`src/rtl/led_pkg.sv`:
```
// Shared types and sizing helpers for the status-LED blocks.
package led_pkg;

  typedef enum logic [1:0] {
    IDLE = 2'd0,
    ON   = 2'd1,
    OFF  = 2'd2,
    GAP  = 2'd3
  } blink_state_t;

  function automatic int tick_div(input int clk_hz, input int tick_hz);
    return clk_hz / tick_hz;
  endfunction

  // Bits needed to hold the values 0..n-1, never less than one.
  function automatic int cnt_w(input int n);
    return (n <= 2) ? 1 : $clog2(n);
  endfunction

endpackage

```
`src/rtl/led_tick_prescaler.sv`:
```
// Divides clk down to a one-cycle tick every CLK_HZ/TICK_HZ cycles; held at zero while disabled.
module led_tick_prescaler import led_pkg::*; #(
  parameter int CLK_HZ  = 27_000_000,
  parameter int TICK_HZ = 10
) (
  input  logic clk,
  input  logic rst_n,
  input  logic en_i,
  output logic tick_o
);

  localparam int DIV = tick_div(CLK_HZ, TICK_HZ);
  localparam int W   = cnt_w(DIV);

  logic [W-1:0] cnt_q, cnt_d;
  logic         at_end_s;

  assign at_end_s = (cnt_q == W'(DIV - 1));
  assign tick_o   = en_i && at_end_s;

  // Next count: clear while disabled, wrap at the terminal value.
  always_comb begin
    cnt_d = cnt_q;
    if (!en_i) begin
      cnt_d = '0;
    end else if (at_end_s) begin
      cnt_d = '0;
    end else begin
      cnt_d = cnt_q + W'(1);
    end
  end

  // Counter register.
  always_ff @(posedge clk or negedge rst_n) begin
    if (!rst_n) begin
      cnt_q <= '0;
    end else begin
      cnt_q <= cnt_d;
    end
  end

endmodule

```
`src/rtl/led_blink_code_arbiter.sv`:
```
// Round-robin sharing of one status LED: each accepted request is played as N pulses plus a gap.
module led_blink_code_arbiter import led_pkg::*; #(
  parameter int NUM_REQ   = 4,
  parameter int CLK_HZ    = 27_000_000,
  parameter int TICK_HZ   = 10,
  parameter int ON_TICKS  = 2,
  parameter int OFF_TICKS = 3,
  parameter int GAP_TICKS = 10,
  parameter int CNT_W     = 4,
  localparam int ID_W     = $clog2(NUM_REQ)
) (
  input  logic                     clk,
  input  logic                     rst_n,
  input  logic [NUM_REQ-1:0]       req_valid_i,
  input  logic [NUM_REQ*CNT_W-1:0] req_count_i,
  output logic [NUM_REQ-1:0]       req_ready_o,
  output logic                     led_o,
  output logic                     busy_o,
  output logic [ID_W-1:0]          grant_id_o,
  output logic                     done_o
);

  localparam int PH_MAX = (GAP_TICKS > ((ON_TICKS > OFF_TICKS) ? ON_TICKS : OFF_TICKS)) ?
                          GAP_TICKS : ((ON_TICKS > OFF_TICKS) ? ON_TICKS : OFF_TICKS);
  localparam int PH_W   = cnt_w(PH_MAX);

  blink_state_t       state_q, state_d;
  logic [PH_W-1:0]    phase_q, phase_d;
  logic [CNT_W-1:0]   pulses_q, pulses_d;
  logic [ID_W-1:0]    grant_q, grant_d;
  logic [ID_W-1:0]    ptr_q, ptr_d;
  logic               led_q, led_d;
  logic               busy_q, busy_d;
  logic               done_q, done_d;
  logic [NUM_REQ-1:0] ready_s;
  logic [ID_W-1:0]    pick_s;
  logic               pick_found_s;
  logic [CNT_W-1:0]   pick_count_s;
  logic               tick_s;

  led_tick_prescaler #(
    .CLK_HZ  (CLK_HZ),
    .TICK_HZ (TICK_HZ)
  ) u_prescaler (
    .clk    (clk),
    .rst_n  (rst_n),
    .en_i   (state_q != IDLE),
    .tick_o (tick_s)
  );

  // Round-robin picker: first valid requester scanning from ptr; index wraps at NUM_REQ-1.
  always_comb begin
    int idx_v;
    idx_v        = 0;
    ready_s      = '0;
    pick_s       = '0;
    pick_found_s = 1'b0;
    if (rst_n && (state_q == IDLE)) begin
      for (int k = 0; k < NUM_REQ; k++) begin
        idx_v = int'(ptr_q) + k;
        if (idx_v >= NUM_REQ) begin
          idx_v = idx_v - NUM_REQ;
        end else begin
          idx_v = idx_v;
        end
        if (!pick_found_s && req_valid_i[idx_v]) begin
          pick_found_s = 1'b1;
          pick_s       = ID_W'(idx_v);
        end else begin
          pick_found_s = pick_found_s;
        end
      end
      ready_s[pick_s] = pick_found_s;
    end else begin
      ready_s = '0;
    end
  end

  assign pick_count_s = req_count_i[int'(pick_s)*CNT_W +: CNT_W];

  // Sequencer next state: accept in IDLE, then ON/OFF pulses, last ON exits to GAP.
  always_comb begin
    state_d  = state_q;
    phase_d  = phase_q;
    pulses_d = pulses_q;
    grant_d  = grant_q;
    ptr_d    = ptr_q;
    done_d   = 1'b0;
    case (state_q)
      IDLE: begin
        phase_d = '0;
        if (pick_found_s) begin
          grant_d = pick_s;
          ptr_d   = (pick_s == ID_W'(NUM_REQ - 1)) ? '0 : pick_s + ID_W'(1);
          if (pick_count_s == '0) begin
            done_d = 1'b1;
          end else begin
            state_d  = ON;
            pulses_d = pick_count_s;
          end
        end else begin
          state_d = IDLE;
        end
      end
      ON: begin
        if (tick_s && (phase_q == PH_W'(ON_TICKS - 1))) begin
          phase_d  = '0;
          pulses_d = pulses_q - CNT_W'(1);
          state_d  = (pulses_q == CNT_W'(1)) ? GAP : OFF;
        end else if (tick_s) begin
          phase_d = phase_q + PH_W'(1);
        end else begin
          phase_d = phase_q;
        end
      end
      OFF: begin
        if (tick_s && (phase_q == PH_W'(OFF_TICKS - 1))) begin
          phase_d = '0;
          state_d = ON;
        end else if (tick_s) begin
          phase_d = phase_q + PH_W'(1);
        end else begin
          phase_d = phase_q;
        end
      end
      GAP: begin
        if (tick_s && (phase_q == PH_W'(GAP_TICKS - 1))) begin
          phase_d = '0;
          state_d = IDLE;
          done_d  = 1'b1;
        end else if (tick_s) begin
          phase_d = phase_q + PH_W'(1);
        end else begin
          phase_d = phase_q;
        end
      end
      default: begin
        state_d = IDLE;
        phase_d = '0;
      end
    endcase
  end

  assign led_d  = (state_d == ON);
  assign busy_d = (state_d != IDLE);

  // State, counters and registered outputs.
  always_ff @(posedge clk or negedge rst_n) begin
    if (!rst_n) begin
      state_q  <= IDLE;
      phase_q  <= '0;
      pulses_q <= '0;
      grant_q  <= '0;
      ptr_q    <= '0;
      led_q    <= 1'b0;
      busy_q   <= 1'b0;
      done_q   <= 1'b0;
    end else begin
      state_q  <= state_d;
      phase_q  <= phase_d;
      pulses_q <= pulses_d;
      grant_q  <= grant_d;
      ptr_q    <= ptr_d;
      led_q    <= led_d;
      busy_q   <= busy_d;
      done_q   <= done_d;
    end
  end

  assign req_ready_o = ready_s;
  assign led_o       = led_q;
  assign busy_o      = busy_q;
  assign grant_id_o  = grant_q;
  assign done_o      = done_q;

endmodule

```
`config.mk`:
```
export PLATFORM = asap7
export DESIGN_NAME = led_blink_code_arbiter
export DESIGN_NICKNAME = d
export VERILOG_FILES = /design/src/rtl/led_pkg.sv /design/src/rtl/led_tick_prescaler.sv /design/src/rtl/led_blink_code_arbiter.sv
export SDC_FILE = /design/constraint.sdc
export NUM_CORES = 1
export LEC_CHECK = 0
export ABC_AREA = 1
export BUFFER_PORTS_ARGS = -buffer_cell BUFx2_ASAP7_75t_R
export CORE_MARGIN = 0.5
export CORE_UTILIZATION = 30
export CORNER = TC
export DETAILED_ROUTE_END_ITERATION = 8
export PLACE_DENSITY_LB_ADDON = 0.05
export SLEW_MARGIN = 15
export SYNTH_ARGS = -nofsm -noshare
export SYNTH_HDL_FRONTEND = slang
export SYNTH_SLANG_ARGS = --single-unit
export TNS_END_PERCENT = 1
```
`constraint.sdc`:
```
# times in ps, capacitances in fF
create_clock -name clk -period 490 [get_ports clk]
set_input_delay 24.5 -clock clk [delete_from_list [all_inputs] [get_ports clk]]
set_output_delay 24.5 -clock clk [all_outputs]
set_load 2 [all_outputs]
```
`asap7_excerpts/config.mk`:
```
# Excerpt of asap7/config.mk
# A value set with ?= is a default, which the design's own settings replace.
export DONT_USE_CELLS          = *x1p*_ASAP7* *xp*_ASAP7*
export DONT_USE_CELLS          += SDF* ICG*
export MIN_ROUTING_LAYER       ?= M2
export MIN_CLK_ROUTING_LAYER   ?= M4
export MAX_ROUTING_LAYER       ?= M7
```
`asap7_excerpts/tech.lef`:
```
# Excerpt of asap7/lef/asap7_tech_1x_201209.lef
LAYER M1
  TYPE ROUTING ;
  DIRECTION VERTICAL ;
  PITCH 0.036 ;
  WIDTH 0.018 ;
END M1
LAYER M2
  TYPE ROUTING ;
  DIRECTION HORIZONTAL ;
  WIDTH 0.018 ;
  PITCH 0.045 0.036 ;
END M2
LAYER M3
  TYPE ROUTING ;
  DIRECTION VERTICAL ;
  PITCH 0.036 ;
  WIDTH 0.018 ;
END M3
LAYER M4
  TYPE ROUTING ;
  DIRECTION HORIZONTAL ;
  PITCH 0.048 ;
  WIDTH 0.024 ;
END M4
LAYER M5
  TYPE ROUTING ;
  DIRECTION VERTICAL ;
  PITCH 0.048 ;
  WIDTH 0.024 ;
END M5
LAYER M6
  TYPE ROUTING ;
  DIRECTION HORIZONTAL ;
  PITCH 0.064 ;
  WIDTH 0.032 ;
END M6
LAYER M7
  TYPE ROUTING ;
  DIRECTION VERTICAL ;
  PITCH 0.064 ;
  WIDTH 0.032 ;
  TYPE ROUTING ;
  DIRECTION VERTICAL ;
END M7
# Excerpt of asap7/lef/asap7sc7p5t_28_R_1x_220121a.lef
SITE asap7sc7p5t
  CLASS CORE ;
  SIZE 0.054 BY 0.270 ;
END asap7sc7p5t
```
`asap7_excerpts/setRC.tcl`:
```
# Excerpt of asap7/setRC.tcl
# Resistance in kohm and capacitance in fF, per um of wire. Final timing uses extracted values instead.
set_layer_rc -layer M2 -resistance 4.62311E-02 -capacitance 1.84542E-01
set_layer_rc -layer M3 -resistance 3.63251E-02 -capacitance 1.53955E-01
set_layer_rc -layer M4 -resistance 2.03083E-02 -capacitance 1.89434E-01
set_layer_rc -layer M5 -resistance 1.93005E-02 -capacitance 1.71593E-01
set_layer_rc -layer M6 -resistance 1.18619E-02 -capacitance 1.76146E-01
set_layer_rc -layer M7 -resistance 1.25311E-02 -capacitance 1.47030E-01
set_wire_rc -signal -resistance 3.23151E-02 -capacitance 1.73323E-01
set_wire_rc -clock -resistance 5.13971E-02 -capacitance 1.44549E-01
```
`asap7_excerpts/cells.lib`:
```
/* An excerpt, not the whole library; the values are those that the flow read. It holds, for a
   selection of cell families, the type with the most total area after synthesis (run 1). Some cells
   of the worst setup path after synthesis (run 1) are included. Some of that path's arcs have their
   delay table, in full. Of an arc's conditions, only those that set its delay on the path are kept.
   Units and nominal conditions, the same in each file, are given once. Other cells, attributes and
   tables are omitted. */
/* asap7/lib/NLDM/asap7sc7p5t_OA_RVT_TT_nldm_211120.lib.gz */
library (asap7sc7p5t_OA_RVT_TT_nldm_211120) {
  delay_model : table_lookup;
  capacitive_load_unit (1,ff);
  leakage_power_unit : "1pW";
  time_unit : "1ps";
  voltage_unit : "1V";
  nom_temperature : 25;
  nom_voltage : 0.7;
  operating_conditions (PVT_0P7V_25C) {
    process : 1;
    temperature : 25;
    voltage : 0.7;
  }
  lu_table_template (delay_template_7x7_x1) {
    variable_1 : input_net_transition;
    variable_2 : total_output_net_capacitance;
  }
  cell (OAI21x1_ASAP7_75t_R) {
    area : 0.11664;
    pin (Y) {
      direction : output;
      function : "(!A1 * !A2) + (!B)";
      max_capacitance : 46.08;
      timing () {
        related_pin : "B";
        timing_sense : negative_unate;
        timing_type : combinational;
        when : "(!A1 * A2)";
        cell_rise (delay_template_7x7_x1) {
          index_1 ("5, 10, 20, 40, 80, 160, 320");
          index_2 ("0.72, 1.44, 2.88, 5.76, 11.52, 23.04, 46.08");
          values ( \
            "5.88369, 7.38164, 10.3578, 16.1743, 27.6714, 50.6539, 96.2304", \
            "7.60253, 9.22537, 12.1412, 17.976, 29.5605, 52.441, 97.9558", \
            "10.0604, 12.2765, 15.8883, 21.7398, 33.3176, 56.1454, 101.611", \
            "13.3827, 16.5399, 21.5145, 29.0774, 40.9278, 63.4128, 109.339", \
            "17.9001, 22.2885, 29.1687, 39.7426, 55.1024, 79.0053, 123.973", \
            "23.9921, 30.0369, 39.4875, 54.3169, 75.889, 107.361, 154.853", \
            "32.6278, 40.5544, 53.4187, 73.6242, 103.975, 147.918, 211.22" \
          );
        }
      }
    }
    pin (A1) {
      direction : input;
      capacitance : 1.1124;
      rise_capacitance : 1.1124;
      fall_capacitance : 1.09705;
    }
    pin (A2) {
      direction : input;
      capacitance : 0.952497;
      rise_capacitance : 0.952497;
      fall_capacitance : 0.952422;
    }
    pin (B) {
      direction : input;
      capacitance : 1.25069;
      rise_capacitance : 1.24855;
      fall_capacitance : 1.25069;
    }
  }
}
/* asap7/lib/NLDM/asap7sc7p5t_SEQ_RVT_TT_nldm_220123.lib */
library (asap7sc7p5t_SEQ_RVT_TT_nldm_220123) {
  cell (DFFASRHQNx1_ASAP7_75t_R) {
    area : 0.37908;
    leakage_power () {
      value : 288.555;
    }
    pin (QN) {
      direction : output;
      function : "IQN";
      max_capacitance : 46.08;
    }
    pin (CLK) {
      direction : input;
      capacitance : 0.462899;
      rise_capacitance : 0.462899;
      fall_capacitance : 0.461096;
    }
    pin (D) {
      direction : input;
      capacitance : 0.561679;
      rise_capacitance : 0.561679;
      fall_capacitance : 0.558755;
    }
    pin (RESETN) {
      direction : input;
      capacitance : 0.73979;
      rise_capacitance : 0.73979;
      fall_capacitance : 0.737324;
    }
    pin (SETN) {
      direction : input;
      capacitance : 1.07945;
      rise_capacitance : 1.07724;
      fall_capacitance : 1.07945;
    }
    ff (IQN,IQNN) {
      clear : "!SETN";
      clocked_on : "CLK";
      next_state : "!D";
      preset : "!RESETN";
    }
  }
}
/* asap7/lib/NLDM/asap7sc7p5t_SIMPLE_RVT_TT_nldm_211120.lib.gz */
library (asap7sc7p5t_SIMPLE_RVT_TT_nldm_211120) {
  lu_table_template (delay_template_7x7_x1) {
    variable_1 : input_net_transition;
    variable_2 : total_output_net_capacitance;
  }
  cell (NAND2x1_ASAP7_75t_R) {
    area : 0.08748;
    leakage_power () {
      value : 91.2355;
    }
    pin (Y) {
      direction : output;
      function : "(!A) + (!B)";
      max_capacitance : 46.08;
      timing () {
        related_pin : "A";
        timing_sense : negative_unate;
        timing_type : combinational;
        cell_fall (delay_template_7x7_x1) {
          index_1 ("5, 10, 20, 40, 80, 160, 320");
          index_2 ("0.72, 1.44, 2.88, 5.76, 11.52, 23.04, 46.08");
          values ( \
            "7.47976, 9.5856, 13.7298, 21.9732, 38.4309, 71.3278, 137.124", \
            "8.81233, 10.9406, 15.108, 23.3538, 39.8414, 72.7334, 138.525", \
            "10.6367, 13.1409, 17.5877, 25.8649, 42.3261, 75.2554, 141.041", \
            "13.2224, 16.3091, 21.5071, 30.6774, 47.2905, 80.2345, 145.816", \
            "16.2852, 20.5129, 27.1652, 38.1793, 56.6533, 89.7456, 155.222", \
            "19.0939, 25.0875, 34.4201, 48.9438, 71.4605, 108.493, 174.931", \
            "19.7212, 28.5903, 42.0332, 62.3251, 92.2146, 137.981, 212.166" \
          );
        }
      }
    }
    pin (A) {
      direction : input;
      capacitance : 0.990183;
      rise_capacitance : 0.990183;
      fall_capacitance : 0.953971;
    }
    pin (B) {
      direction : input;
      capacitance : 0.990331;
      rise_capacitance : 0.988843;
      fall_capacitance : 0.990331;
    }
  }
  cell (NOR2x1_ASAP7_75t_R) {
    area : 0.08748;
    leakage_power () {
      value : 82.0628;
    }
    pin (Y) {
      direction : output;
      function : "(!A * !B)";
      max_capacitance : 46.08;
    }
    pin (A) {
      direction : input;
      capacitance : 1.00136;
      rise_capacitance : 0.963743;
      fall_capacitance : 1.00136;
    }
    pin (B) {
      direction : input;
      capacitance : 1.01718;
      rise_capacitance : 1.01718;
      fall_capacitance : 1.01471;
    }
  }
  cell (NOR2x2_ASAP7_75t_R) {
    area : 0.1458;
    pin (Y) {
      direction : output;
      function : "(!A * !B)";
      max_capacitance : 92.16;
      timing () {
        related_pin : "B";
        timing_sense : negative_unate;
        timing_type : combinational;
        cell_fall (delay_template_7x7_x1) {
          index_1 ("5, 10, 20, 40, 80, 160, 320");
          index_2 ("1.44, 2.88, 5.76, 11.52, 23.04, 46.08, 92.16");
          values ( \
            "7.57852, 10.0167, 14.8267, 24.2517, 43.0262, 80.4816, 155.398", \
            "9.17407, 11.6296, 16.5004, 25.9813, 44.7766, 82.1907, 157.094", \
            "11.8038, 14.945, 20.0166, 29.4381, 48.2054, 85.619, 160.568", \
            "15.4181, 19.7415, 26.3428, 36.6075, 55.2911, 92.6431, 167.442", \
            "20.3562, 26.1443, 35.2838, 48.8873, 69.9344, 107.437, 181.927", \
            "27.1927, 35.0518, 47.4939, 66.1956, 94.2054, 136.107, 210.979", \
            "36.7279, 47.3142, 63.9741, 89.743, 127.333, 184.934, 269.099" \
          );
        }
      }
    }
    pin (A) {
      direction : input;
      capacitance : 1.93079;
      rise_capacitance : 1.86264;
      fall_capacitance : 1.93079;
    }
    pin (B) {
      direction : input;
      capacitance : 2.05083;
      rise_capacitance : 2.05083;
      fall_capacitance : 2.04352;
    }
  }
}
```
# ---- Cells and area after synthesis (run 1), for the excerpt's cell types
# cell n total_area_um2
set synth_cells_by_type {}
lappend synth_cells_by_type {DFFASRHQNx1 39 14.784}
lappend synth_cells_by_type {NAND2x1 52 4.549}
lappend synth_cells_by_type {NOR2x1 42 3.674}
lappend synth_cells_by_type {OAI21x1 31 3.616}
lappend synth_cells_by_type {NOR2x2 9 1.312}
lappend synth_cells_by_type {{types not in the excerpt (26)} 199 18.983}
lappend synth_cells_by_type {{all cells} 372 46.918}

# ---- Cell delays on the worst setup path before layout (run 1)
# Ideal clock, no wire load.
dict set report synth_path_start {
  path_kind {register to register}
  launch_clk_at_ps 0.0
}
# cell pins edges input_transition_ps fanout output_load_fF cell_delay_ps out_arrival_ps
set synth_arcs {}
lappend synth_arcs {DFFASRHQNx1 {CLK to QN} {rise to fall} 0.0 1 2.34 62.1 62.1}
lappend synth_arcs {BUFx12f {A to Y} {fall to fall} 34.3 6 9.63 27.5 89.6}
lappend synth_arcs {BUFx12f {A to Y} {fall to fall} 11.8 10 13.90 21.9 111.5}
lappend synth_arcs {NAND2x2 {A to Y} {fall to rise} 13.7 3 4.21 19.1 130.6}
lappend synth_arcs {INVx2 {A to Y} {rise to fall} 25.9 1 2.04 12.1 142.7}
lappend synth_arcs {NOR2x2 {B to Y} {fall to rise} 12.8 1 2.04 11.9 154.6}
lappend synth_arcs {NAND2x2 {B to Y} {rise to fall} 15.0 3 3.38 12.6 167.2}
lappend synth_arcs {OAI21x1 {B to Y} {fall to rise} 15.5 2 3.04 14.5 181.8}
lappend synth_arcs {NOR2x2 {B to Y} {rise to fall} 34.3 2 2.29 16.7 198.5}
lappend synth_arcs {INVx2 {A to Y} {fall to rise} 17.5 1 0.99 9.3 207.8}
lappend synth_arcs {NAND2x1 {A to Y} {rise to fall} 9.6 2 1.50 11.0 218.8}
lappend synth_arcs {AOI21x1 {A2 to Y} {fall to rise} 16.2 6 6.81 37.0 255.8}
lappend synth_arcs {OAI21x1 {B to Y} {rise to fall} 65.3 2 2.20 26.8 282.6}
lappend synth_arcs {NAND2x1 {B to Y} {fall to rise} 30.8 2 1.95 22.3 304.9}
lappend synth_arcs {NAND2x1 {A to Y} {rise to fall} 26.5 2 1.69 15.0 319.8}
lappend synth_arcs {OAI21x1 {A1 to Y} {fall to rise} 16.4 7 8.47 44.1 364.0}
lappend synth_arcs {NAND3x1 {A to Y} {rise to fall} 79.2 1 0.99 17.6 381.6}
lappend synth_arcs {NAND2x1 {B to Y} {fall to rise} 24.0 1 0.56 13.4 395.0}
dict set report synth_capture {
  arrival_time_ps 395.0
  required_ps 467.1
  setup_slack_ps 72.2
}

==> metrics.csv, run 1 <==
stage,metric,value,unit
setup_path,slowest_stage,DFFASRHQNx1,
sta,setup_violations,0,
setup_path,crit_fanout,12,
sta,relSlewSlack,50.2,%
synth,synth-simple-area-share,41.1,%
power_and_ir_drop,ir_drop,0.978,mV
sta,finClkSkew,3.92,ps
place,place.gp.congestion,0.530,
cells_and_area,drive_gt1_share,21.8,%
power_and_ir_drop,p_total,0.142,mW
synth,yosysUniqueCellTypes,31,
sta,slew_violations,0,
drt,viasPerCell,6.00,
place,dp_hpwl,695,um
clock_tree,clkLatencyLatePin,57,ps
global_routing,grt_first_pass_wirelength,1490,um
synth,synth_comb_area_leader,simple AND/OR/NAND/NOR gates,
drt,drcViolationCount,0,
drt,drtIter0Drc,34,
place,post-place-ws,14.6,ps
synth,synthTopCellsByArea,"DFFASRHQNx1 (32%), NAND2x1 (9.7%), NOR2x1 (7.8%)",
synth,synth_fa_ha_area_share,0,%
synth,synth_compound_area_share,18.4,%
setup_path,crit_type,reg2reg,
sta,max_freq,2140,MHz
global_routing,grt_max_degree,40,
clock_tree,clk_path_buf_depth,2,
clock_tree,clkTransAtPathRegs,25,ps
setup_path,ff2ff_path_depth,16,
power_and_ir_drop,p_leak,41.2,nW
setup_path,cp-end-kind,flop,
global_routing,grt-ovfl-total,0,
sta,rsz0062_at_grt,no,
floorplanning,fp-row-count,46,
setup_path,arrival,508,ps
clock_tree,cts_resized,0,
global_routing,grt_usage,6.41,%
sta,final.setup.worst_slack,22.5,ps
drt,wl_per_cell,1.61,um
sta,period_share,95.4,%
sta,hold_viol,0,
synth,synth_seq_cells,39,
drt,dr.pass1.iters,3,
floorplanning,die_h,13.5,um
cells_and_area,area_delta_synth_final,15.3,%
clock_tree,cts_sinks,39,
clock_tree,cts_tree,built,
clock_tree,cts_buffers,5,
power_and_ir_drop,p_per_area,2620,nW/um^2
synth,synth-xor-area-share,1.37,%
place,port_buffers,30,
synth,synth_warnings,1,
floorplanning,initial_utilization,30.4,%
setup_path,max_stage_delay,90,ps
clock_tree,cts-root-buf,BUFx4,
floorplanning,die_area,182,sq um
setup_path,required,530,ps
setup_path,cp_top_family,simple AND/OR/NAND/NOR gates,
synth,syn_inst,372,
drt,num_vias,3254,
floorplanning,ios,31,
synth,synth_top_area_share,31.5,%
sta,finalSetupTns,0,ps
setup_path,path_cells,BUFx3 > NAND2x2 > INVx1 > NOR2x2 > NAND2x2 > OAI21x1 > NAND2x1 > OAI21x1 > BUFx3 > NOR3x1 > OAI21x1 > NAND2x1 > NAND2x1 > OAI21x1 > NAND3x1 > NAND2x1,
flow_run,cap_viol_max_count,0,
setup_path,r2r-end,pulses_q[2],
setup_path,rrSetupSlack,22,ps
synth,syn-cell-area,46.9,sq um
setup_path,r2r-start,ptr_q[0],
drt,drt_wl_total,871,um
floorplanning,coreArea,154,sq um
run_status,status,"finished, final reports clean",
sta,tightest_slew,160,ps
setup_path,critPathLaunchType,flop,
drt,ant_nets,0,
synth,yosysSeqAreaShare,31.5,%
setup_path,crit_buf_inv,3,
synth,postSynthAreaPerCell,0.126,sq um
global_routing,grt_pass1_vias,3191,
cells_and_area,fillers,836,
cells_and_area,n_antenna_cell,0,
worst_hold_path,hold_class,in2async,
cells_and_area,fin_nets,471,
synth,synth_top_cell_by_area,DFFASRHQNx1,
sta,period_minus_slack,468,ps
floorplanning,die_w,13.5,um
cells_and_area,utilization,35.1,%
clock_tree,h-tree-depth,2,
-- synthesized netlist by cell type (all sizes together) --
cell type	n
AND2	11
AND3	22
AND4	4
AND5	3
AO21	14
AO221	1
AOI21	23
AOI22	1
BUF	7
DFFASRHQN	39
INV	54
NAND2	64
NAND3	6
NOR2	51
NOR3	12
OA21	8
OAI21	31
OR2	1
OR3	11
OR4	3
OR5	1
TIEHI	1
XNOR2	1
XOR2	3
-- worst register-to-register path: stages (launching register included) --
cell and delay (ps):
DFFASRHQNx1 90, BUFx3 37, NAND2x2 14, INVx1 21, NOR2x2 19, NAND2x2 20, OAI21x1 22, NAND2x1 18
OAI21x1 13, BUFx3 35, NOR3x1 23, OAI21x1 17, NAND2x1 25, NAND2x1 16, OAI21x1 48, NAND3x1 20
NAND2x1 14
-- layout make-up --
type	instances	area (sq um)	area share, %
Clock inverter	1	0.0875	0.162
Clock buffer	7	0.787	1.46
Multi-Input combinational cell	271	28.6	52.8
Sequential cell	39	14.8	27.3
Timing Repair Buffer	39	3.02	5.58
Tap cell	92	2.68	4.96
Tie cell	39	1.71	3.15
Inverter	54	2.48	4.58
-- state kept, by name, indices dropped and copies added, names as in the netlist --
register,count
phase_q,4
led_o,1
ptr_q,2
busy_o,1
done_o,1
grant_id_o,2
state_q,2
pulses_q,4
u_prescaler.cnt_q,22
-- cells by family (layout without fill, tap and decap cells) --
family,Yosys count,count (layout)
AO/OA/AOI/OAI,78,78
buffers and inverters,61,101
other,1,39
AND/OR/NAND/NOR,189,189
XOR/XNOR,4,4
flip-flops,39,39
-- layer usage --
metal,GRT usage (%),up-vias,wire length (um)
M1,-,1326,-
M2,16.1,1815,411
M3,12.2,86,411
M4,1.50,27,31
M5,1.41,0,16
M6,0,0,0
M7,0,-,0
-- layout by cell type, fill, tap and decap left out, types with 6 or more instances in the layout --
cell         Yosys  layout
NAND3x1          6       6
AND3x1          22      22
BUFx2            2      32
NAND2x1         52      52
NAND2x2         12      12
NOR2x1          42      42
OR3x1           11      11
BUFx3            1       7
TIEHIx1          1      39
DFFASRHQNx1     39      39
AOI21x1         23      23
OAI21x1         31      31
AO21x1          14      14
AND2x2          11      11
NOR3x1          12      12
INVx1           48      48
OA21x2           8       8
NOR2x2           9       9
-- report_power, final --
| part | switching [mW] | internal [mW] | leakage, nW | total (mW) |
|---|---|---|---|---|
| sequential | 0 | 0.0550 | 5.89 | 0.0550 |
| clock | 0.0327 | 0.0300 | 1.07 | 0.0627 |
| combinational | 0.0163 | 0.00758 | 34.2 | 0.0239 |
| total | 0.0490 | 0.0926 | 41.2 | 0.142 |
-- per-stage QoR --
step	instance area, sq um	instances	hold WS (ps)
2_1_floorplan	48.6	410	3.34
6_report	54.1	542	4.95
4_1_cts	53.9	540	2.19
3_5_place_dp	53.0	532	68.1
5_1_grt	54.1	542	4.39
3_3_place_gp	53.0	532	68.8
-- worst max-delay path by stage --
stage          cells after the start          end      from
2_1_floorplan                     17  pulses_q[0]  ptr_q[0]
3_3_place_gp                      13       busy_o  ptr_q[0]
3_5_place_dp                      13       busy_o  ptr_q[0]
4_1_cts                           13       busy_o  ptr_q[0]
5_1_grt                           16  pulses_q[2]  ptr_q[0]
6_report                          16  pulses_q[2]  ptr_q[0]
-- repair_timing --
| item | CTS | global route |
|---|---|---|
| endpoints found under the hold margin | 0 | 5 |
| hold buffers | 0 | 1 |
| setup endpoints to repair | 0 | 2 |
| setup buffers | 0 | 1 |
Power figures use the tool's default switching activity.
==> inputs of run 2 (changes only) <==
--- a/config.mk
+++ b/config.mk
@@ -8,8 +8,9 @@
 export ABC_AREA = 1
 export BUFFER_PORTS_ARGS = -buffer_cell BUFx2_ASAP7_75t_R
 export CORE_MARGIN = 0.5
-export CORE_UTILIZATION = 30
+export CORE_UTILIZATION = 50
 export CORNER = TC
+export CTS_BUF_LIST = BUFx8_ASAP7_75t_R
 export DETAILED_ROUTE_END_ITERATION = 8
 export PLACE_DENSITY_LB_ADDON = 0.05
 export SLEW_MARGIN = 15
==> run 2 against run 1 <==
Effect of this change:
- first-iteration DRC count is 97% higher
- sequential share of layout area is 0.27 points higher
- total power is 5.4% higher
- via count hardly changed
- non-clock buffer count is 1 lower
- sequential power is 0.7% higher
- critical path type unchanged
- largest cell class unchanged
==> metrics.csv, run 2 (synthesis gave the netlist of run 1 again) <==
stage,metric,value,unit,change
power_and_ir_drop,p_switching,0.0495,mW,+1.0%
cells_and_area,fin_nets,470,,-0.21%
drt,wl_per_cell,1.51,um,-6.1%
setup_path,crit_fanout,7,,-5
sta,finalSetupTns,0,ps,unchanged
clock_tree,clkTransAtPathRegs,17,ps,-8 ps
place,dp_hpwl,631,um,-9.3%
floorplanning,die_h,10.7,um,-21%
drt,dr.pass1.iters,2,,-1
setup_path,cp-end-kind,flop,,
global_routing,busiest_layer,M2,,
floorplanning,coreArea,90.8,sq um,-41%
power_and_ir_drop,swShare,33.2,%,-1.4 points
cells_and_area,final_common_cell,NAND2x1,,
clock_tree,cts_sinks,39,,unchanged
global_routing,grt_first_pass_wirelength,1340,um,-10%
cells_and_area,fin_cells,519,,-4.2%
drt,viasPerCell,6.27,,+4.4%
drt,ant_nets,0,,unchanged
drt,drtIter0Drc,67,,+97%
floorplanning,ios,31,,unchanged
clock_tree,cts-root-buf,BUFx8,,
power_and_ir_drop,p_per_area,2790,nW/um^2,+6.4%
power_and_ir_drop,p_int,0.0997,mW,+7.7%
sta,rsz0062_at_grt,no,,
sta,period_minus_slack,471,ps,+3.16 ps
power_and_ir_drop,p_leak,41.3,nW,+0.33%
global_routing,grt_usage,9.04,%,+2.6 points
run_status,status,"finished, final reports clean",,
sta,period_share,96.1,%,+0.65 points
global_routing,grt_max_degree,40,,unchanged
drt,drcViolationCount,0,,unchanged
cells_and_area,fillers,524,,-37%
sta,slew_violations,0,,unchanged
clock_tree,h-tree-depth,2,,unchanged
sta,max_freq,2120,MHz,-0.67%
cells_and_area,n_antenna_cell,0,,unchanged
global_routing,m3_usage,17.9,%,+5.7 points
sta,final.setup.worst_slack,19.3,ps,-3.16 ps
cells_and_area,largestRegisters,"u_prescaler.cnt_q: 22 flops, phase_q: 4 flops, pulses_q: 4 flops",,
clock_tree,clkLatencyLatePin,48,ps,-9 ps
cells_and_area,final_cell_mix,"NAND2x1 (52), INVx1 (49), NOR2x1 (42)",,
floorplanning,die_area,114,sq um,-37%
cells_and_area,drive_gt1_share,21.4,%,-0.40 points
setup_path,arrival,501,ps,-7 ps
sta,tightest_slew,120,ps,-39.6 ps
clock_tree,clk_path_buf_depth,2,,unchanged
worst_hold_path,hold_class,in2async,,
sta,relSlewSlack,62.5,%,+12 points
flow_run,cap_viol_max_count,0,,unchanged
place,post-place-ws,12.8,ps,-1.78 ps
power_and_ir_drop,combPwrFrac,16.1,%,-0.8 points
drt,num_vias,3253,,-0.031%
global_routing,grt_pass1_vias,3140,,-1.6%
place,place.gp.congestion,0.536,,+0.96%
global_routing,grtUsagem4,1.55,%,+0.048 points
cells_and_area,largest_reg_flops,22,,unchanged
clock_tree,cts_tree,built,,
floorplanning,die_w,10.7,um,-21%
setup_path,crit_type,reg2reg,,
clock_tree,cts_buffers,5,,unchanged
sta,setup_violations,0,,unchanged
clock_tree,cts_resized,0,,unchanged
cells_and_area,regMostFlops,u_prescaler.cnt_q,,
place,dp_cells,509,,-4.3%
setup_path,critPathLaunchType,flop,,
sta,finClkSkew,2.74,ps,-1.18 ps
drt,drt_wl_total,783,um,-10%
power_and_ir_drop,ir_drop,1.17,mV,+20%
setup_path,required,520,ps,-10 ps
place,port_buffers,30,,unchanged
power_and_ir_drop,p_seq_share,37.1,%,-1.8 points
floorplanning,fp-row-count,35,,-24%
power_and_ir_drop,clockPowerShare,46.8,%,+2.5 points
cells_and_area,area_delta_synth_final,14.2,%,
floorplanning,initial_utilization,51.7,%,+21 points
global_routing,m2_usage,23.0,%,+6.9 points
sta,hold_viol,0,,unchanged
global_routing,grt-ovfl-total,0,,unchanged
==> run 2: power groups by stage <==
stage | combinational (mW) | clock, mW | sequential [mW]
6_report | 0.0240 | 0.0699 | 0.0554
5_1_grt | 0.0254 | 0.0744 | 0.0553
4_1_cts | 0.0233 | 0.0711 | 0.0554
3_5_place_dp | 0.0233 | 0 | 0.0569
3_3_place_gp | 0.0232 | 0 | 0.0569
2_1_floorplan | 0.0163 | 0 | 0.0569
==> run 2: repair_timing <==
item,4_1_cts,5_1_grt
hold buffers,0,0
setup buffers,0,2
endpoints found under the setup margin,0,5
==> run 2: per-stage QoR <==
stage	hold WS, ps	utilization (%)	total power [mW]	instance area [sq um]
after floorplan	3.34	-	0.0732	48.6
after global placement	66.1	57.6	0.0801	52.3
after detailed placement	65.1	57.6	0.0802	52.3
after CTS	12.1	58.7	0.150	53.3
after global routing	12.3	59.0	0.155	53.6
final	7.18	59.0	0.149	53.6
==> run 2: final cells by class <==
| cell class | instances | area, sq um | share of cell area, % |
|---|---|---|---|
| multi-input cells | 271 | 28.6 | 53.3 |
| clock buffers | 5 | 0.875 | 1.63 |
| repair buffers | 38 | 2.95 | 5.50 |
| inverters | 54 | 2.48 | 4.63 |
| tie cells | 39 | 1.71 | 3.18 |
| flip-flops and latches | 39 | 14.8 | 27.6 |
| well taps | 70 | 2.04 | 3.81 |
| clock inverters | 3 | 0.190 | 0.354 |
==> run 2: final timing paths <==
check	startpoint	end	slack, ps	cells after the start
min reg2reg	u_prescaler.cnt_q[1]	u_prescaler.cnt_q[1]	71	2
min	rst_n	pulses_q[3]	7	2
max	ptr_q[0]	pulses_q[2]	19	16
max in group asynchronous	rst_n	u_prescaler.cnt_q[9]	450	2
min in group clk	req_count_i[9]	pulses_q[1]	41	7
max reg2reg	ptr_q[0]	pulses_q[2]	19	16
==> run 2: critical path, stage by stage (launching register included) <==
cell and delay [ps]:
DFFASRHQNx1 90, BUFx3 40, NAND2x2 19, INVx1 21, NOR2x2 18, NAND2x2 14
OAI21x1 15, NOR2x2 17, INVx2 10, NAND2x1 11, AOI21x1 40, OAI21x1 31
NAND2x1 25, NAND2x1 15, OAI21x1 48, NAND3x1 19, NAND2x1 15
==> run 2: layer usage <==
| metal | vias to the layer above | wire (um) | part of all wire [%] |
|---|---|---|---|
| M4 | 27 | 39 | 5.0 |
| M3 | 118 | 390 | 50 |
| M5 | 0 | 13 | 1.7 |
| M7 | - | 0 | 0 |
| M2 | 1784 | 340 | 43 |
| M1 | 1324 | - | - |
| M6 | 0 | 0 | 0 |
==> inputs of run 3 (changes only) <==
--- a/config.mk
+++ b/config.mk
@@ -7,8 +7,10 @@
 export LEC_CHECK = 0
 export ABC_AREA = 1
 export BUFFER_PORTS_ARGS = -buffer_cell BUFx2_ASAP7_75t_R
+export CELL_PAD_IN_SITES_DETAIL_PLACEMENT = 1
+export CELL_PAD_IN_SITES_GLOBAL_PLACEMENT = 1
 export CORE_MARGIN = 0.5
-export CORE_UTILIZATION = 50
+export CORE_UTILIZATION = 49
 export CORNER = TC
 export CTS_BUF_LIST = BUFx8_ASAP7_75t_R
 export DETAILED_ROUTE_END_ITERATION = 8
==> constraint.sdc (replaced) <==
# times in ps, capacitances in fF
create_clock -name clk -period 505 [get_ports clk]
set_input_delay 25.25 -clock clk [delete_from_list [all_inputs] [get_ports clk]]
set_output_delay 25.25 -clock clk [all_outputs]
set_load 2 [all_outputs]
==> run 3 against run 2 <==
Effect of this change:
- core utilization is 2.5 points lower
- global-route usage grew 1.5 points
- critical path depth shrank 2
- total power down 0.83%
- worst hold slack better by 0.77 ps
- non-clock buffer count down 4
- flip-flop and latch count is the same
- clock skew barely moved
- clock power is 2% higher
- first-iteration DRC count is 3.0% higher
- highest routed layer unchanged
==> metrics.csv, run 3 (synthesis gave the netlist of run 1 again) <==
stage,metric,value,unit,change
cells_and_area,fillers,731,,+40%
drt,viasPerCell,6.46,,+3.1%
clock_tree,cts_buffers,5,,unchanged
place,dp_hpwl,736,um,+17%
cells_and_area,area_delta_synth_final,13.7,%,
setup_path,r2r-end,busy_o,,
cells_and_area,largest_reg_flops,22,,unchanged
clock_tree,cts_tree,built,,
floorplanning,initial_utilization,49.7,%,-2.0 points
drt,drt_wl_total,913,um,+17%
run_status,status,"finished, final reports clean",,
cells_and_area,final_common_cell,NAND2x1,,
sta,finClkSkew,2.76,ps,+0.0217 ps
drt,drcViolationCount,0,,unchanged
drt,wl_m2,355,um,+4.4%
setup_path,critPathLaunchType,flop,,
place,dp_cells,509,,unchanged
setup_path,ff2ff_path_depth,14,,-2
cells_and_area,regMostFlops,u_prescaler.cnt_q,,
setup_path,crit_type,reg2reg,,
power_and_ir_drop,ir_drop,1.41,mV,+20%
floorplanning,fp-row-count,36,,+2.9%
drt,dr.pass1.iters,3,,+1
drt,ant_nets,0,,unchanged
clock_tree,cts_sinks,39,,unchanged
cells_and_area,fin_nets,466,,-0.85%
worst_hold_path,hold_class,in2async,,
floorplanning,coreArea,94.5,sq um,+4.0%
cells_and_area,final_cell_mix,"NAND2x1 (52), INVx1 (48), NOR2x1 (42)",,
flow_run,cap_viol_max_count,0,,unchanged
setup_path,rrSetupSlack,40,ps,+21 ps
setup_path,crit_fanout,15,,+8
cells_and_area,regArea,14.8,sq um,unchanged
global_routing,grt_max_degree,40,,unchanged
clock_tree,clkLatencyLatePin,49,ps,about the same
cells_and_area,n_antenna_cell,0,,unchanged
drt,num_vias,3341,,+2.7%
place,place.gp.congestion,0.538,,+0.50%
clock_tree,clk_path_buf_depth,2,,unchanged
clock_tree,cts_hold_buf,0,,unchanged
power_and_ir_drop,p_leak,40.9,nW,-1.1%
floorplanning,die_w,10.8,um,+0.93%
drt,m3_wirelength,486,um,+25%
clock_tree,cts_setup_buffers,0,,unchanged
floorplanning,ios,31,,unchanged
place,port_buffers,30,,unchanged
cells_and_area,drive_gt1_share,20.9,%,-0.48 points
global_routing,grt-ovfl-total,0,,unchanged
clock_tree,h-tree-depth,2,,unchanged
clock_tree,cts_resized,0,,unchanged
sta,relSlewSlack,60.3,%,-2.2 points
setup_path,crit_path_start,ptr_q[0],,
drt,wl_per_cell,1.77,um,+17%
floorplanning,die_h,10.8,um,+0.93%
cells_and_area,multi_input_area,28.6,sq um,unchanged
global_routing,grt_pass1_vias,3320,,+5.7%
sta,slew_violations,0,,unchanged
sta,hold_viol,0,,unchanged
sta,max_freq,2150,MHz,+1.2%
setup_path,arrival,494,ps,-7 ps
sta,period_share,92.1,%,-4.0 points
sta,period_minus_slack,465,ps,-5.79 ps
global_routing,grt_usage,10.5,%,+1.5 points
place,post-place-ws,39.6,ps,+26.8 ps
floorplanning,die_area,116,sq um,+1.9%
sta,rsz0062_at_grt,no,,
drt,routed-wl-m4,54,um,+38%
sta,final.setup.worst_slack,40.1,ps,+20.8 ps
drt,drtIter0Drc,69,,+3.0%
clock_tree,clkTransAtPathRegs,17,ps,about the same
clock_tree,cts-root-buf,BUFx8,,
cells_and_area,fin_cells,517,,-0.39%
setup_path,crit_end,busy_o,,
setup_path,cp-end-kind,flop,,
setup_path,required,534,ps,+14 ps
sta,finalSetupTns,0,ps,unchanged
sta,setup_violations,0,,unchanged
sta,tightest_slew,127,ps,+7.13 ps
power_and_ir_drop,p_per_area,2780,nW/um^2,-0.37%
global_routing,grt_first_pass_wirelength,1540,um,+14%
setup_path,r2r-start,ptr_q[0],,
cells_and_area,largestRegisters,"u_prescaler.cnt_q: 22 flops, phase_q: 4 flops, pulses_q: 4 flops",,
run 3: how the worst min path moves through the flow:
stage / start / end / slack [ps] / cells past startpoint
6_report: rst_n / u_prescaler.cnt_q[13] / 8 / 2
5_1_grt: rst_n / u_prescaler.cnt_q[13] / 12 / 2
4_1_cts: rst_n / u_prescaler.cnt_q[0] / 16 / 2
3_5_place_dp: rst_n / u_prescaler.cnt_q[0] / 70 / 2
3_3_place_gp: u_prescaler.cnt_q[1] / u_prescaler.cnt_q[1] / 70 / 2
2_1_floorplan: rst_n / busy_o / 4 / 0
run 3: layer usage:
metal	vias to the layer above	track usage [%]	share of wire, %
M1	1316	-	-
M2	1868	24.6	39
M6	0	0	0
M3	130	22.4	53
M7	-	0	0
M5	0	2.14	1.9
M4	27	1.86	5.9
run 3: final cells by class:
cell class                      instances  share of cell area, %
Tap cell                               72                   3.94
Timing Repair Buffer                   34                   4.87
Clock inverter                          3                  0.437
Sequential cell                        39                   27.7
Clock buffer                            5                   1.64
Multi-Input combinational cell        271                   53.6
Tie cell                               39                   3.20
Inverter                               54                   4.65
run 3: metrics by stage:
step / power [mW] / utilization [%] / hold slack (ps) / cell area [sq um]
2_1_floorplan: 0.0710 / - / 4.09 / 48.6
3_3_place_gp: 0.0780 / 55.3 / 70.0 / 52.2
3_5_place_dp: 0.0781 / 55.3 / 69.7 / 52.2
4_1_cts: 0.150 / 56.5 / 15.9 / 53.3
5_1_grt: 0.153 / 56.5 / 12.5 / 53.3
6_report: 0.148 / 56.5 / 7.95 / 53.3
run 3: critical path, stage by stage (launching register included):
cell	delay, ps
DFFASRHQNx1	61
BUFx6f	33
INVx4	22
NAND2x1	21
AOI21x1	33
NOR2x1	26
NAND2x1	19
NOR2x1	16
AOI21x1	54
AOI21x1	22
OAI21x1	23
NAND2x1	17
NAND2x1	21
OAI21x1	37
NAND3x1	34
run 3: report_power, final:
part	switching, mW	total, mW	internal, mW
sequential	0	0.0537	0.0537
combinational	0.0160	0.0229	0.00687
clock	0.0351	0.0714	0.0363
total	0.0511	0.148	0.0969
